===== src/rtl/branch_pkg.sv =====
// Shared definitions for the branch predictor: branch funct3 codes,
// the 2-bit counter state type and its saturating update rule.
package branch_pkg;

  localparam logic [2:0] F3_BEQ  = 3'b000;
  localparam logic [2:0] F3_BNE  = 3'b001;
  localparam logic [2:0] F3_BLT  = 3'b100;
  localparam logic [2:0] F3_BGE  = 3'b101;
  localparam logic [2:0] F3_BLTU = 3'b110;
  localparam logic [2:0] F3_BGEU = 3'b111;

  typedef enum logic [1:0] {
    SNT = 2'b00,
    WNT = 2'b01,
    WT  = 2'b10,
    ST  = 2'b11
  } bht_state_t;

  // Counters stick at SNT/ST rather than wrapping around.
  function automatic bht_state_t sat_update(input bht_state_t state, input logic taken);
    bht_state_t next_state;
    next_state = state;
    if (taken) begin
      if (state != ST) next_state = bht_state_t'(state + 2'd1);
    end else begin
      if (state != SNT) next_state = bht_state_t'(state - 2'd1);
    end
    return next_state;
  endfunction

endpackage


===== src/rtl/branch_predict_unit_if.sv =====
// Decode/execute-side signal bundle of the branch predictor; the pipeline
// drives it as master and the predictor sits on the slave side.
interface branch_predict_unit_if #(
  parameter int XLEN    = 32,
  parameter int COUNT_W = 32
);

  logic               d_valid;
  logic               d_is_branch;
  logic [XLEN-1:0]    d_pc;
  logic               d_predict_taken;

  logic               e_valid;
  logic               e_is_branch;
  logic [XLEN-1:0]    e_pc;
  logic [2:0]         e_funct3;
  logic               e_zero;
  logic               e_lt;
  logic               e_ltu;
  logic               e_predicted_taken;
  logic               e_taken;
  logic               e_mispredict;
  logic               e_illegal;

  logic [COUNT_W-1:0] branch_count;
  logic [COUNT_W-1:0] mispredict_count;

  modport master (
    output d_valid, d_is_branch, d_pc,
    output e_valid, e_is_branch, e_pc, e_funct3, e_zero, e_lt, e_ltu, e_predicted_taken,
    input  d_predict_taken, e_taken, e_mispredict, e_illegal,
    input  branch_count, mispredict_count
  );

  modport slave (
    input  d_valid, d_is_branch, d_pc,
    input  e_valid, e_is_branch, e_pc, e_funct3, e_zero, e_lt, e_ltu, e_predicted_taken,
    output d_predict_taken, e_taken, e_mispredict, e_illegal,
    output branch_count, mispredict_count
  );

endinterface


===== src/rtl/branch_condition_eval.sv =====
// Decodes branch funct3 against the ALU flags into a taken bit; the
// reserved encodings 010/011 report illegal and never resolve as taken.
module branch_condition_eval
  import branch_pkg::*;
(
  input  logic [2:0] funct3,
  input  logic       zero,
  input  logic       lt,
  input  logic       ltu,
  output logic       taken,
  output logic       illegal
);

  always_comb begin
    taken   = 1'b0;
    illegal = 1'b0;
    case (funct3)
      F3_BEQ:  taken = zero;
      F3_BNE:  taken = !zero;
      F3_BLT:  taken = lt;
      F3_BGE:  taken = !lt;
      F3_BLTU: taken = ltu;
      F3_BGEU: taken = !ltu;
      default: illegal = 1'b1;
    endcase
  end

endmodule


===== src/rtl/branch_predict_unit.sv =====
// Branch resolution plus a direct-mapped table of 2-bit saturating counters
// that predicts decode-stage branches, with saturating statistics counters.
module branch_predict_unit
  import branch_pkg::*;
#(
  parameter int         XLEN       = 32,
  parameter int         INDEX_BITS = 6,
  parameter int         COUNT_W    = 32,
  parameter logic [1:0] INIT_STATE = 2'b01
) (
  input  logic                  clk,
  input  logic                  reset,
  branch_predict_unit_if.slave  bus
);

  localparam int ENTRIES = 1 << INDEX_BITS;

  bht_state_t             bht_q [ENTRIES];
  logic [COUNT_W-1:0]     branch_q;
  logic [COUNT_W-1:0]     mispredict_q;

  logic [INDEX_BITS-1:0]  d_idx;
  logic [INDEX_BITS-1:0]  e_idx;
  bht_state_t             d_entry;
  logic                   res;
  logic                   cond_taken;
  logic                   cond_illegal;
  logic                   update;
  logic                   mispredict;

  branch_condition_eval u_cond (
    .funct3  (bus.e_funct3),
    .zero    (bus.e_zero),
    .lt      (bus.e_lt),
    .ltu     (bus.e_ltu),
    .taken   (cond_taken),
    .illegal (cond_illegal)
  );

  assign d_idx   = bus.d_pc[INDEX_BITS+1:2];
  assign e_idx   = bus.e_pc[INDEX_BITS+1:2];
  assign d_entry = bht_q[d_idx];

  assign res        = bus.e_valid & bus.e_is_branch;
  assign update     = res & !cond_illegal;
  assign mispredict = update & (cond_taken != bus.e_predicted_taken);

  // Decode reads the table directly, so a same-cycle update is seen only next cycle.
  assign bus.d_predict_taken  = bus.d_valid & bus.d_is_branch & d_entry[1];
  assign bus.e_taken          = res & cond_taken;
  assign bus.e_illegal        = res & cond_illegal;
  assign bus.e_mispredict     = mispredict;
  assign bus.branch_count     = branch_q;
  assign bus.mispredict_count = mispredict_q;

  always_ff @(posedge clk) begin
    if (reset) begin
      for (int i = 0; i < ENTRIES; i++) bht_q[i] <= bht_state_t'(INIT_STATE);
      branch_q     <= '0;
      mispredict_q <= '0;
    end else if (update) begin
      bht_q[e_idx] <= sat_update(bht_q[e_idx], cond_taken);
      if (branch_q != '1) branch_q <= branch_q + COUNT_W'(1);
      if (mispredict && (mispredict_q != '1)) mispredict_q <= mispredict_q + COUNT_W'(1);
    end
  end

endmodule

===== src/flat_wrapper.sv =====
// flat-port wrapper written by rule: the top's interface ports become plain ports
module branch_predict_unit_flat import branch_pkg::*;
#(
  parameter int         XLEN       = 32,
  parameter int         INDEX_BITS = 6,
  parameter int         COUNT_W    = 32,
  parameter logic [1:0] INIT_STATE = 2'b01
)
  (clk, reset, bus_d_valid, bus_d_is_branch, bus_d_pc, bus_e_valid, bus_e_is_branch, bus_e_pc, bus_e_funct3, bus_e_zero, bus_e_lt, bus_e_ltu, bus_e_predicted_taken, bus_d_predict_taken, bus_e_taken, bus_e_mispredict, bus_e_illegal, bus_branch_count, bus_mispredict_count);
  branch_predict_unit_if #(.XLEN(XLEN), .COUNT_W(COUNT_W)) bus_i ();
  input  logic clk;
  input  logic reset;
  input wire logic [$bits(bus_i.d_valid)-1:0] bus_d_valid;
  input wire logic [$bits(bus_i.d_is_branch)-1:0] bus_d_is_branch;
  input wire logic [$bits(bus_i.d_pc)-1:0] bus_d_pc;
  input wire logic [$bits(bus_i.e_valid)-1:0] bus_e_valid;
  input wire logic [$bits(bus_i.e_is_branch)-1:0] bus_e_is_branch;
  input wire logic [$bits(bus_i.e_pc)-1:0] bus_e_pc;
  input wire logic [$bits(bus_i.e_funct3)-1:0] bus_e_funct3;
  input wire logic [$bits(bus_i.e_zero)-1:0] bus_e_zero;
  input wire logic [$bits(bus_i.e_lt)-1:0] bus_e_lt;
  input wire logic [$bits(bus_i.e_ltu)-1:0] bus_e_ltu;
  input wire logic [$bits(bus_i.e_predicted_taken)-1:0] bus_e_predicted_taken;
  output wire logic [$bits(bus_i.d_predict_taken)-1:0] bus_d_predict_taken;
  output wire logic [$bits(bus_i.e_taken)-1:0] bus_e_taken;
  output wire logic [$bits(bus_i.e_mispredict)-1:0] bus_e_mispredict;
  output wire logic [$bits(bus_i.e_illegal)-1:0] bus_e_illegal;
  output wire logic [$bits(bus_i.branch_count)-1:0] bus_branch_count;
  output wire logic [$bits(bus_i.mispredict_count)-1:0] bus_mispredict_count;
  assign bus_i.d_valid = bus_d_valid;
  assign bus_i.d_is_branch = bus_d_is_branch;
  assign bus_i.d_pc = bus_d_pc;
  assign bus_i.e_valid = bus_e_valid;
  assign bus_i.e_is_branch = bus_e_is_branch;
  assign bus_i.e_pc = bus_e_pc;
  assign bus_i.e_funct3 = bus_e_funct3;
  assign bus_i.e_zero = bus_e_zero;
  assign bus_i.e_lt = bus_e_lt;
  assign bus_i.e_ltu = bus_e_ltu;
  assign bus_i.e_predicted_taken = bus_e_predicted_taken;
  assign bus_d_predict_taken = bus_i.d_predict_taken;
  assign bus_e_taken = bus_i.e_taken;
  assign bus_e_mispredict = bus_i.e_mispredict;
  assign bus_e_illegal = bus_i.e_illegal;
  assign bus_branch_count = bus_i.branch_count;
  assign bus_mispredict_count = bus_i.mispredict_count;
  branch_predict_unit #(.XLEN(XLEN), .INDEX_BITS(INDEX_BITS), .COUNT_W(COUNT_W), .INIT_STATE(INIT_STATE)) u_core (.clk(clk), .reset(reset), .bus(bus_i));
endmodule

===== config.mk =====
export PLATFORM = asap7
export DESIGN_NAME = branch_predict_unit_flat
export DESIGN_NICKNAME = d
export VERILOG_FILES = /design/src/rtl/branch_pkg.sv /design/src/rtl/branch_predict_unit_if.sv /design/src/rtl/branch_condition_eval.sv /design/src/rtl/branch_predict_unit.sv /design/src/flat_wrapper.sv
export SDC_FILE = /design/constraint.sdc
export NUM_CORES = 1
export LEC_CHECK = 0
export BUFFER_PORTS_ARGS = -buffer_cell BUFx2_ASAP7_75t_R
export CORE_ASPECT_RATIO = 1.1
export CORE_MARGIN = 1.2
export CORE_UTILIZATION = 54
export CORNER = TC
export DETAILED_ROUTE_END_ITERATION = 8
export PLACE_DENSITY = 0.87
export SYNTH_ARGS = -nofsm -noshare
export SYNTH_HDL_FRONTEND = slang
export SYNTH_SLANG_ARGS = --single-unit

===== constraint.sdc =====
# times in ps, capacitances in fF
create_clock -name clk -period 378 [get_ports clk]
set_input_delay 37.8 -clock clk [delete_from_list [all_inputs] [get_ports clk]]
set_output_delay 37.8 -clock clk [all_outputs]
set_load 3 [all_outputs]

Yosys cells after proc, flatten, opt, wreduce, memory -nomap -nowiden

Memory sizes are Yosys's and may differ from the RTL's.
Index checks and enable logic that the tools add are counted.

Register bits: 64
Memory bits (writable): 128
Input bits: 77
Output and inout bits: 68
Word-level logic and storage cells: 48
Memories kept: 1

Memory list:

| name         | depth | width | rd ports | clocked after memory_dff | wr ports | RTL line                  | text |
|---|---|---|---|---|---|---|---|
| u_core.bht_q | 64    | 2     | 2        | 0                        | 64       | branch_predict_unit.sv:18 | `bht_state_t bht_q [ENTRIES];` |

Add/sub/neg operators: 4
Eq/ne operators: 9
Mux-type cells: 15
Bitwise operators: 7
Reductions and logical operators: 10

Operators by type and width:

| operator                                             | number |
|---|---|
| adder 32 x 1 -> 32 bit (second input constant)       | 2 |
| != test 32 bit (second input constant)               | 2 |
| equality test 3 bit (second input constant)          | 4 |
| two-way mux 2 bit                                    | 6 |
| AND 1 bit                                            | 7 |
| two-way mux 1 bit                                    | 7 |
| two-way mux 6 bit                                    | 1 |
| case mux 1 bit (6 select lines)                      | 1 |
| OR reduction 6 bit                                   | 1 |
| AND reduction 2 bit                                  | 2 |
| equality test 3 x 1 -> 1 bit (second input constant) | 1 |
| logical NOT 1 bit                                    | 3 |
| logical NOT 3 bit                                    | 1 |
| adder 2 x 1 -> 2 bit (second input constant)         | 1 |
| != test 2 bit (second input constant)                | 1 |
| nonzero test 2 bit                                   | 1 |
| OR reduction 2 bit                                   | 1 |
| subtractor 2 x 1 -> 2 bit (second input constant)    | 1 |
| logical AND 1 bit                                    | 1 |
| != test 1 bit                                        | 1 |

Longest topological paths before layout

Gate-level depths: netlist of the first run.

Word-level depth: 8
Depth in mapped cells: 11
Depth with buffers taken out: 8

By module

A second synthesis of the first run with hierarchy kept.

Cell total of the unflattened synthesis: 1254
Area, all modules: 155.248 um^2

Modules (own cells, without submodules):

| module                | instances | cells each | area an instance (um^2) | sequential area each (um^2) |
|---|---|---|---|---|
| branch_predict_unit   | 1         | 1243       | 154.038                 | 55.987 |
| branch_condition_eval | 1         | 11         | 1.210                   | 0.000 |

Least setup slack after synthesis of the first run

OpenSTA, ideal clock, no wires.

Path type: reg-to-reg
From: reg u_core.branch_q[3], in the netlist u_core.bus.branch_count[3]
To: reg u_core.branch_q[26], in the netlist u_core.bus.branch_count[26]
Library setup time: 20.3 ps
Arrival time: 369.3 ps
Required time: 357.7 ps
Slack: -11.7 ps
Stages on the path, launching flop included: 10
Buffers on the path: 1
Period minus slack after synthesis: 389.7 ps
Path through: DFFHQNx1 -> OR5x1 -> OR4x1 -> OR3x1 -> OR2x2 -> BUFx4f -> OR3x1 -> OR3x1 -> OAI21x1 -> AND3x1

Word-level cells in the longest chain between the ends: 2
Elaborated cells between the ends (all ways): 3
Classes of those cells: add/sub (1); eq/ne (1); reduce/logical (1)

Ends and longest elaborated chain:

| what                                                           | RTL line                  | text |
|---|---|---|
| start, declared                                                | branch_predict_unit.sv:19 | `logic [COUNT_W-1:0] branch_q;` |
| start signal, assigned                                         | branch_predict_unit.sv:63 | `if (branch_q != '1) branch_q <= branch_q + COUNT_W'(1);` |
| branches (longest 2 deep; another with adder 32 x 1 -> 32 bit) | -                         |  |

Parallel ways; which one is timed is not known.
A chain may end at the register's enable or synchronous reset.

==> results of run 1 <==
-- cell type report --
class,count,area share
repair buffers,230,0.1088
clock buffers,26,0.02686
flip-flops and latches,192,0.3116
clock inverters,5,0.002678
multi-input cells,812,0.4537
inverters,308,0.07523
well taps,130,0.02110
-- sequential cells by signal, summed over array words and instances, names as in the netlist --
name,count
u_core.bht_q,128
u_core.bus.branch_count,32
u_core.bus.mispredict_count,32
-- stage by stage --
step                      setup TNS, ps  power [mW]    util
after floorplan                  -2.004      0.7449       -
after global placement            -1928      0.7732  0.6050
after detailed placement          -2154      0.7744  0.6050
after CTS                             0       1.244  0.6258
after global routing             -9.138       1.265  0.6298
final                                 0       1.244  0.6298
-- layout by cell type (no fill, tap or decap), types with 2 or more instances in the layout --
cell type,netlist,final
NAND2x1,62,62
OR3x2,2,3
OA211x2,49,49
AO32x1,2,2
BUFx3,10,126
INVx3,0,2
AOI211x1,8,8
AND2x2,39,39
DFFHQNx1,192,192
INVx6,0,2
XOR2x2,3,3
AO211x2,2,2
OR3x1,214,213
BUFx2,52,95
AO31x2,7,7
BUFx6f,16,13
AOI221x1,2,2
NOR2x1,81,81
OAI22x1,11,11
XNOR2x2,20,20
OAI21x1,18,18
AOI21x1,5,5
BUFx10,0,19
INVx1,306,305
AND3x1,38,38
AO21x1,89,89
OA22x2,12,12
AOI22x1,2,2
XNOR2x1,2,2
OR4x1,31,31
OR2x2,14,14
INVx2,2,3
OA21x2,74,74
AND4x1,8,8
OR5x1,7,7
-- worst max-delay path, cell delays in order (launching register included) --
cell and delay (ps):
DFFHQNx1 64, NAND2x1 12, OA211x2 36, OR3x1 31
AND3x1 23, OR3x1 30, AO21x1 21, AND4x1 16
BUFx3 20
-- timing repair --
item                                    in CTS  in global routing
hold buffers                                 1                  0
pin swaps                                    4                  9
setup buffers                                6                 13
hold endpoints to repair                     2                  0
endpoints found under the setup margin       1                  2
resized for setup                            1                  1
-- cells by family after synthesis --
kind of cell | count (synthesis) | share of synthesized area
flops | 192 | 0.3539
compound gates | 286 | 0.2047
xor+xnor | 25 | 0.02553
buf+inv | 388 | 0.1310
fa+ha+maj | 2 | 0.001751
simple gates | 499 | 0.2831
-- metal layers --
metal | routed length [um] | global-route usage | part of all wire | vias to the layer above
M6 | 2 | 0 | 0.00057 | 0
M2 | 1191 | 0.2472 | 0.34 | 6513
M7 | 0 | 0 | 0 | -
M5 | 60 | 0.01862 | 0.017 | 2
M3 | 1769 | 0.2333 | 0.50 | 849
M4 | 500 | 0.03500 | 0.14 | 69
M1 | - | - | - | 4886
-- how the worst max path moves through the flow --
stage,start,endpoint,slack [ps],cells past startpoint
global route,u_core.bht_q[15][1],bus_d_predict_taken,-9,8
detailed placement,bus_e_pc[2],u_core.bht_q[53][0],-19,11
global placement,bus_e_pc[2],u_core.bht_q[0][0],-17,11
floorplan,u_core.bus.branch_count[2],u_core.bus.branch_count[26],-2,9
CTS,u_core.bht_q[62][1],bus_d_predict_taken,0.1,8
finish,u_core.bht_q[62][1],bus_d_predict_taken,0.9,8
-- where the power goes --
part	internal, mW	switching, mW
Clock	0.267	0.222
Combinational	0.0620	0.0900
Sequential	0.603	0.000878
==> flow_summary.ini, run 1 <==
[outcome]
status = complete, no violations

[worst_setup_path]
crit-reg2reg-capture = u_core.bus.branch_count[26]
cp.arrival_ps = 339
worstReg2RegStart = u_core.bus.branch_count[4]
regToRegSetupSlack_ps = 11
critical_path.max_fanout = 3
category_of_the_worst_setup_path_launch_point = flip-flop
critPathCaptureType = output pin
setup.worst_path.class = flip-flop to output pin
worstPathRequired_ps = 340
ff2ff_path_depth = 8

[worst_hold_path]
worst_hold_startpoint = bus_e_funct3[1]
min_path_type = primary input to flip-flop
hold_end = u_core.bus.branch_count[0]
worstHoldPathCells = 4

[routing]
vias = 12320
antenna_violating_nets_post_route = 0
number_of_remaining_drc_errors = 0
wl_um = 3524
avgViaCountPerCell = 7.234
route.detailed.wl_per_inst_um = 2.069
drt_pass1_iterations = 4
drtIter0Drc = 388

[cells_and_area]
finalNonFillerCells = 1703
layout.area.seq_um2 = 55.99
layout_cell_share_with_drive_strength_beyond_1 = 0.3147
area_occupied_by_multi_input_gates_um2 = 81.50
fin_area_um2 = 179.7
num_antenna_cells = 0
final.fill_count = 1380
areaGrowthSynthToFinish_pct = 13.56
final_nets = 1638

[sta]
setup_failing_eps_final = 0
relSlewSlack = 0.6069
setup_repair_after_global_routing_missed_its_margin = true
fin_worst_hold_slack_ps = 19.29
timing_max_transition_violations_final = 0
finClkSkew_ps = 6.640
finalHoldViolations = 0
fin_ws_ps = 0.9051
worst_slew_pin_slew_ps = 125.8
post-route-period-util = 0.9976
post-route-min-period_ps = 377.1
max_freq_mhz = 2652

[power]
cellLeakagePower_nw = 182.6
p_per_area_nw_per_um2 = 6926
irDropWorstVdd_mv = 3.497

[place]
postPlaceCellArea_um2 = 172.6
hpwlAfterDp_um = 2559
placedCellCount = 1652
port_buffers = 92
dp_worst_setup_slack_ps = -19.27
globalplace.congestion = 0.5919

[floorplanning]
fp.coreArea_um2 = 285.3
design.die.area_um2 = 381.0
horiz_die_dim_um = 18.72
floorplan_row_count = 65
die-height_um = 20.35
initial_core_util = 0.5546
io-pin-count = 145

[logic_synthesis]
synth.cells.most_frequent = INVx1 (306), OR3x1 (214), DFFHQNx1 (192)
synth_cell_types = 43
yosysMostFrequentCell = INVx1
ys_ff_latch = 192
yosys.area.top_type_share = 0.3539
synth_area_leaders = DFFHQNx1 (35%), OR3x1 (12%), INVx1 (8.5%)
synth_nets = 1469
synth_area_leader = DFFHQNx1
synth-warning-count = 1
synthFlopType = DFFHQNx1
avgSynthCellArea_um2 = 0.1137
syn-instance-count = 1392
synthesis.area_um2 = 158.2
postSynth.asyncResetShare = 0
synth-seq-area-share = 0.3539

[clock_tree]
cts.sinks = 192
cts-buffers-inserted = 17
htree_num_levels = 4
clk_root_buffer_cell = BUFx4
path_clk_slew_ps = 19
cts_buffer_depth = 2
insertion_delay_ps = 87
cts_tree = done

[global_route]
via_count_of_the_first_global_routing_pass = 11330
global_route_wire_length_before_repair_um = 5513
grt_max_degree = 36
grt.overflow.total = 0
grt_util_all_layers = 0.1104

[run]
drv.max_cap_violation_count = 0
No activity file was read; power rests on OpenSTA's default activity.
==> run 2, diff against run 1 <==
--- a/config.mk
+++ b/config.mk
@@ -6,9 +6,12 @@
 export NUM_CORES = 1
 export LEC_CHECK = 0
 export BUFFER_PORTS_ARGS = -buffer_cell BUFx2_ASAP7_75t_R
+export CAP_MARGIN = 10
+export CELL_PAD_IN_SITES_DETAIL_PLACEMENT = 0
+export CELL_PAD_IN_SITES_GLOBAL_PLACEMENT = 2
 export CORE_ASPECT_RATIO = 1.1
 export CORE_MARGIN = 1.2
-export CORE_UTILIZATION = 54
+export CORE_UTILIZATION = 34
 export CORNER = TC
 export DETAILED_ROUTE_END_ITERATION = 8
 export PLACE_DENSITY = 0.87
==> constraint.sdc (replaced) <==
# times in ps, capacitances in fF
create_clock -name clk -period 345 [get_ports clk]
set_input_delay 34.5 -clock clk [delete_from_list [all_inputs] [get_ports clk]]
set_output_delay 34.5 -clock clk [all_outputs]
set_load 3 [all_outputs]
==> run 2 against run 1 <==
Compared with the run above: the run now ends with setup timing unresolved; clock skew increased by 0.60 ps; total power increased by 27%; register-to-register slack got worse by 44 ps; hold slack improved by 2.6 ps; sequential cell count unchanged; worst setup slack got worse by 33 ps; critical path depth increased by 3; final cell count increased by 6.9%; combinational power increased by 49%; largest cell class unchanged; largest power group is now the clock network.
==> flow_summary.ini, run 2 (synthesis gave the netlist of run 1 again) <==
[power]
internal_power_mw = 1.199
power.share.sequential = 0.421
p_sw_mw = 0.3817
report.power.total_mw = 1.581
irDropWorstVdd_mv = 4.279
clock_power_share = 0.435
switching_share = 0.2415
comb_power_share = 0.144
cellLeakagePower_nw = 207.1
p_per_area_nw_per_um2 = 8177

[sta]
setup_failing_eps_final = 152
finClkSkew_ps = 7.237
fin_worst_hold_slack_ps = 21.84
totalNegativeSetupSlack_ps = -2681
fin_ws_ps = -32.23
finalHoldViolations = 0
relSlewSlack = 0.4746
worst_slew_pin_slew_ps = 168.1
post-route-min-period_ps = 377.2
post-route-period-util = 1.093
timing_max_transition_violations_final = 0
setup_repair_after_global_routing_missed_its_margin = true
max_freq_mhz = 2651

[cells_and_area]
layout.area.seq_um2 = 55.99
largest_register_ffs = 128
areaGrowthSynthToFinish_pct = 22.19
commonest_cells_after_routing_fill_and_taps_aside = INVx1 (304), OR3x1 (211), DFFHQNx1 (192)
final.fill_count = 2327
layout_cell_share_with_drive_strength_beyond_1 = 0.3549
num_antenna_cells = 0
final_core_utilization = 0.4204
final_nets = 1719
finalNonFillerCells = 1820
regMostFlops = u_core.bht_q
fin_area_um2 = 193.3
mostFrequentLayoutCell = INVx1
area_occupied_by_multi_input_gates_um2 = 81.98

[worst_setup_path]
category_of_the_worst_setup_path_launch_point = flip-flop
critical_path.max_fanout = 7
regToRegSetupSlack_ps = -32
worstPathRequired_ps = 419
setup.worst_path.class = flip-flop to flip-flop
cp.arrival_ps = 451
critPathCaptureType = flip-flop

[clock_tree]
clk_root_buffer_cell = BUFx8
cts.sinks = 192
cts.hold.buffers_added = 0
cts-buffers-inserted = 17
cts_buffer_depth = 2
insertion_delay_ps = 84
path_clk_slew_ps = 14
htree_num_levels = 4
cts_tree = done

[floorplanning]
design.die.area_um2 = 574.7
fp.coreArea_um2 = 459.9
initial_core_util = 0.3440
io-pin-count = 145
horiz_die_dim_um = 22.97
die-height_um = 25.02
floorplan_row_count = 83

[global_route]
via_count_of_the_first_global_routing_pass = 11330
grt_util_all_layers = 0.08656
grt_max_degree = 62
grt.overflow.total = 0
global_route_wire_length_before_repair_um = 6183

[outcome]
status = finished, violations left
failed_checks = setup timing

[routing]
vias = 12630
number_of_remaining_drc_errors = 0
drtIter0Drc = 203
route.detailed.wl_per_inst_um = 2.262
antenna_violating_nets_post_route = 0
wl_um = 4117
avgViaCountPerCell = 6.938
drt_pass1_iterations = 4

[place]
globalplace.congestion = 0.5670
dp_worst_setup_slack_ps = -56.43
placedCellCount = 1739
postPlaceCellArea_um2 = 179.0
port_buffers = 92
hpwlAfterDp_um = 2956

[worst_hold_path]
min_path_type = primary input to flip-flop

[run]
drv.max_cap_violation_count = 0
## run 2: changes by cell type in the layout (fill, tap and decap cells not counted), sizes merged
| cell | previous run | this run |
|---|---|---|
| INV | 313 | 310 |
| BUF | 256 | 340 |
## run 2: power by group through the flow
stage	Combinational [mW]	Sequential, mW	Clock [mW]
after global routing	0.235	0.665	0.716
after CTS	0.219	0.666	0.694
after global placement	0.175	0.685	0
after floorplan	0.134	0.685	0
after detailed placement	0.175	0.685	0
final	0.227	0.666	0.687
## run 2: area by class of cell
type / instances / area share
Sequential cell: 192 / 0.2896
Multi-Input combinational cell: 812 / 0.4241
Clock buffer: 29 / 0.03635
Clock inverter: 2 / 0.0007542
Inverter: 308 / 0.06999
Tap cell: 166 / 0.02504
Timing Repair Buffer: 311 / 0.1542
## run 2: critical path: stages (launching register included)
cell	delay [ps]
DFFHQNx1	55
OR3x1	18
OA21x2	21
AND4x1	32
OAI22x1	18
AO222x2	46
OR4x1	44
BUFx3	23
MAJx3	39
BUFx6f	25
BUFx12f	19
OA21x2	24
## run 2: timing repair
item	4_1_cts	5_1_grt
cloned	11	4
pin swaps	36	38
setup buffers	22	19
setup endpoints to repair	127	175
gates resized for setup	43	22
## run 2: layer usage
metal  routed length [um]  track usage  vias up  part of all wire
M7                      0            0        -                 0
M6                      0            0        0                 0
M4                    391      0.03004       54             0.095
M2                   1644       0.1960     6915              0.40
M3                   2010       0.1740      611              0.49
M1                      -            -     5047                 -
M5                     70      0.02046        0             0.017
## run 2: worst paths after layout
check	start	cells after the start	endpoint
max	u_core.bht_q[32][1]	11	u_core.bht_q[24][0]
min reg2reg	u_core.bus.mispredict_count[29]	1	u_core.bus.mispredict_count[29]
min	bus_e_is_branch	5	u_core.bus.branch_count[0]
max reg2reg	u_core.bht_q[32][1]	11	u_core.bht_q[24][0]
==> run 3, diff against run 2 <==
==> constraint.sdc (replaced) <==
# times in ps, capacitances in fF
create_clock -name clk -period 345 [get_ports clk]
set_input_delay 34.5 -clock clk [delete_from_list [all_inputs] [get_ports clk]]
set_output_delay 34.5 -clock clk [all_outputs]
set_load 10 [all_outputs]
==> run 3 against run 2 <==
Compared with the run above: the run still ends with setup timing unresolved; cell area grew 0.49%; final cell count is 0.66% lower; register-to-register slack worse by 4 ps; fmax fell by 1.4%; clock power fell by 2%; hold slack got worse by 0.69 ps; core utilization is 0.21 points higher; clock-buffer cell count down 12; global-route usage is 0.33 points lower; sequential cell count unchanged; total power grew 0.13%; critical path type is now flip-flop to output pin; largest cell class unchanged; highest routed layer unchanged.
==> flow_summary.ini, run 3 (synthesis gave the netlist of run 1 again) <==
[global_route]
via_count_of_the_first_global_routing_pass = 11310
grt_util_all_layers = 0.08323
global_route_wire_length_before_repair_um = 6055
grt.overflow.total = 0
grt_max_degree = 53

[cells_and_area]
areaGrowthSynthToFinish_pct = 22.79
finalNonFillerCells = 1808
final_nets = 1706
largest_register_ffs = 128
layout_cell_share_with_drive_strength_beyond_1 = 0.3502
commonest_cells_after_routing_fill_and_taps_aside = INVx1 (305), OR3x1 (212), DFFHQNx1 (192)
num_antenna_cells = 0
regMostFlops = u_core.bht_q
mostFrequentLayoutCell = INVx1

[sta]
fin_ws_ps = -37.77
setup_failing_eps_final = 135
totalNegativeSetupSlack_ps = -3538
setup_repair_after_global_routing_missed_its_margin = true
finalHoldViolations = 0
fin_worst_hold_slack_ps = 21.15
relSlewSlack = 0.5545
timing_max_transition_violations_final = 0
worst_slew_pin_slew_ps = 142.6
post-route-min-period_ps = 382.8
max_freq_mhz = 2613
finClkSkew_ps = 8.710
post-route-period-util = 1.109

[worst_setup_path]
critical_path.max_fanout = 2
critPathCaptureType = output pin
cp.arrival_ps = 348
crit-reg2reg-capture = u_core.bht_q[28][0]
regToRegSetupSlack_ps = -36
worstPathRequired_ps = 311
ff2ff_path_depth = 11
category_of_the_worst_setup_path_launch_point = flip-flop
setup.worst_path.class = flip-flop to output pin
worstReg2RegStart = u_core.bht_q[42][1]

[outcome]
status = finished, violations left
failed_checks = setup timing

[worst_hold_path]
min_path_type = primary input to flip-flop
worstHoldPathCells = 4
hold_end = u_core.bus.branch_count[0]
worst_hold_startpoint = bus_e_funct3[1]

[clock_tree]
insertion_delay_ps = 83
path_clk_slew_ps = 16
cts_tree = done
htree_num_levels = 4
cts-buffers-inserted = 17
cts.sinks = 192
clk_root_buffer_cell = BUFx8
cts_buffer_depth = 2

[power]
internal_power_mw = 1.143
p_per_area_nw_per_um2 = 8147
cellLeakagePower_nw = 207.1
clock_power_share = 0.427
switching_share = 0.2776
comb_power_share = 0.153
p_sw_mw = 0.4393
power.share.sequential = 0.420
irDropWorstVdd_mv = 4.151

[place]
placedCellCount = 1732
hpwlAfterDp_um = 2892
globalplace.congestion = 0.5794
port_buffers = 92

[routing]
antenna_violating_nets_post_route = 0
drtIter0Drc = 273
route.detailed.wl_per_inst_um = 2.247
vias = 12620
avgViaCountPerCell = 6.979
wl_um = 4062
drt_pass1_iterations = 4
number_of_remaining_drc_errors = 0

[floorplanning]
horiz_die_dim_um = 22.97
fp.coreArea_um2 = 459.9
die-height_um = 25.02
floorplan_row_count = 83
initial_core_util = 0.3440
io-pin-count = 145
design.die.area_um2 = 574.7

[run]
drv.max_cap_violation_count = 0
run 3: cell count changes in the layout (fill, tap and decap cells not counted), sizes merged:
cell and delta:
INV +8, BUF -25, CKINVDC +5
run 3: area by class of cell:
cell class                      count  area, um2
Clock buffer                       17      5.307
Clock inverter                     15      2.756
Fill cell                        2255      265.6
Inverter                          308      13.52
Multi-Input combinational cell    812      82.09
Sequential cell                   192      55.99
Tap cell                          166      4.841
Timing Repair Buffer              298      29.77
run 3: worst max path at each step:
stage	start	endpoint	depth (start not counted)	slack, ps
final	u_core.bht_q[7][1]	bus_d_predict_taken	9	-38
after global routing	u_core.bht_q[7][1]	bus_d_predict_taken	9	-49
after CTS	u_core.bht_q[7][1]	bus_d_predict_taken	9	-38
after detailed placement	bus_e_pc[3]	u_core.bht_q[35][0]	13	-43
after global placement	bus_e_pc[4]	u_core.bht_q[13][0]	12	-42
after floorplan	u_core.bus.branch_count[2]	u_core.bus.branch_count[26]	9	-35
run 3: through the flow:
stage	cell area, um2	total power, mW	setup WS [ps]	utilization
global route	194.3	1.616	-49.06	0.4224
global placement	178.6	0.8628	-41.76	0.3885
detailed placement	178.6	0.8629	-43.22	0.3885
floorplan	159.4	0.8231	-34.87	-
finish	194.3	1.583	-37.77	0.4224
CTS	189.8	1.548	-38.49	0.4128
run 3: power by group through the flow:
stage          logic (mW)  registers [mW]  clock network (mW)
4_1_cts             0.201           0.664               0.683
2_1_floorplan       0.138           0.685                   0
5_1_grt             0.250           0.663               0.703
3_5_place_dp        0.178           0.685                   0
6_report            0.243           0.664               0.676
3_3_place_gp        0.178           0.685                   0
run 3: what timing repair did:
action / in CTS / in global routing
endpoints found under the setup margin: 57 / 156
gates resized for setup: 30 / 29
pin swaps: 32 / 34
cloned: 8 / 6
setup buffers: 12 / 18
hold buffers: 0 / 0
run 3: critical path, cell delays in order (launching register included):
cell and delay [ps]:
DFFHQNx1 55, BUFx3 22, NAND2x1 8, OA211x2 35, OR3x1 30, AND3x1 24, OR3x1 30, AO21x1 21
AND4x1 18, BUFx6f 23
run 3: per-layer routing:
layer / part of all wire / GRT usage / up-vias / wire length (um)
M3: 0.49 / 0.1692 / 660 / 1989
M7: 0 / 0 / - / 0
M2: 0.39 / 0.1895 / 6883 / 1590
M5: 0.013 / 0.01562 / 0 / 53
M4: 0.11 / 0.02937 / 53 / 428
M1: - / - / 5022 / -
M6: 0 / 0 / 0 / 0
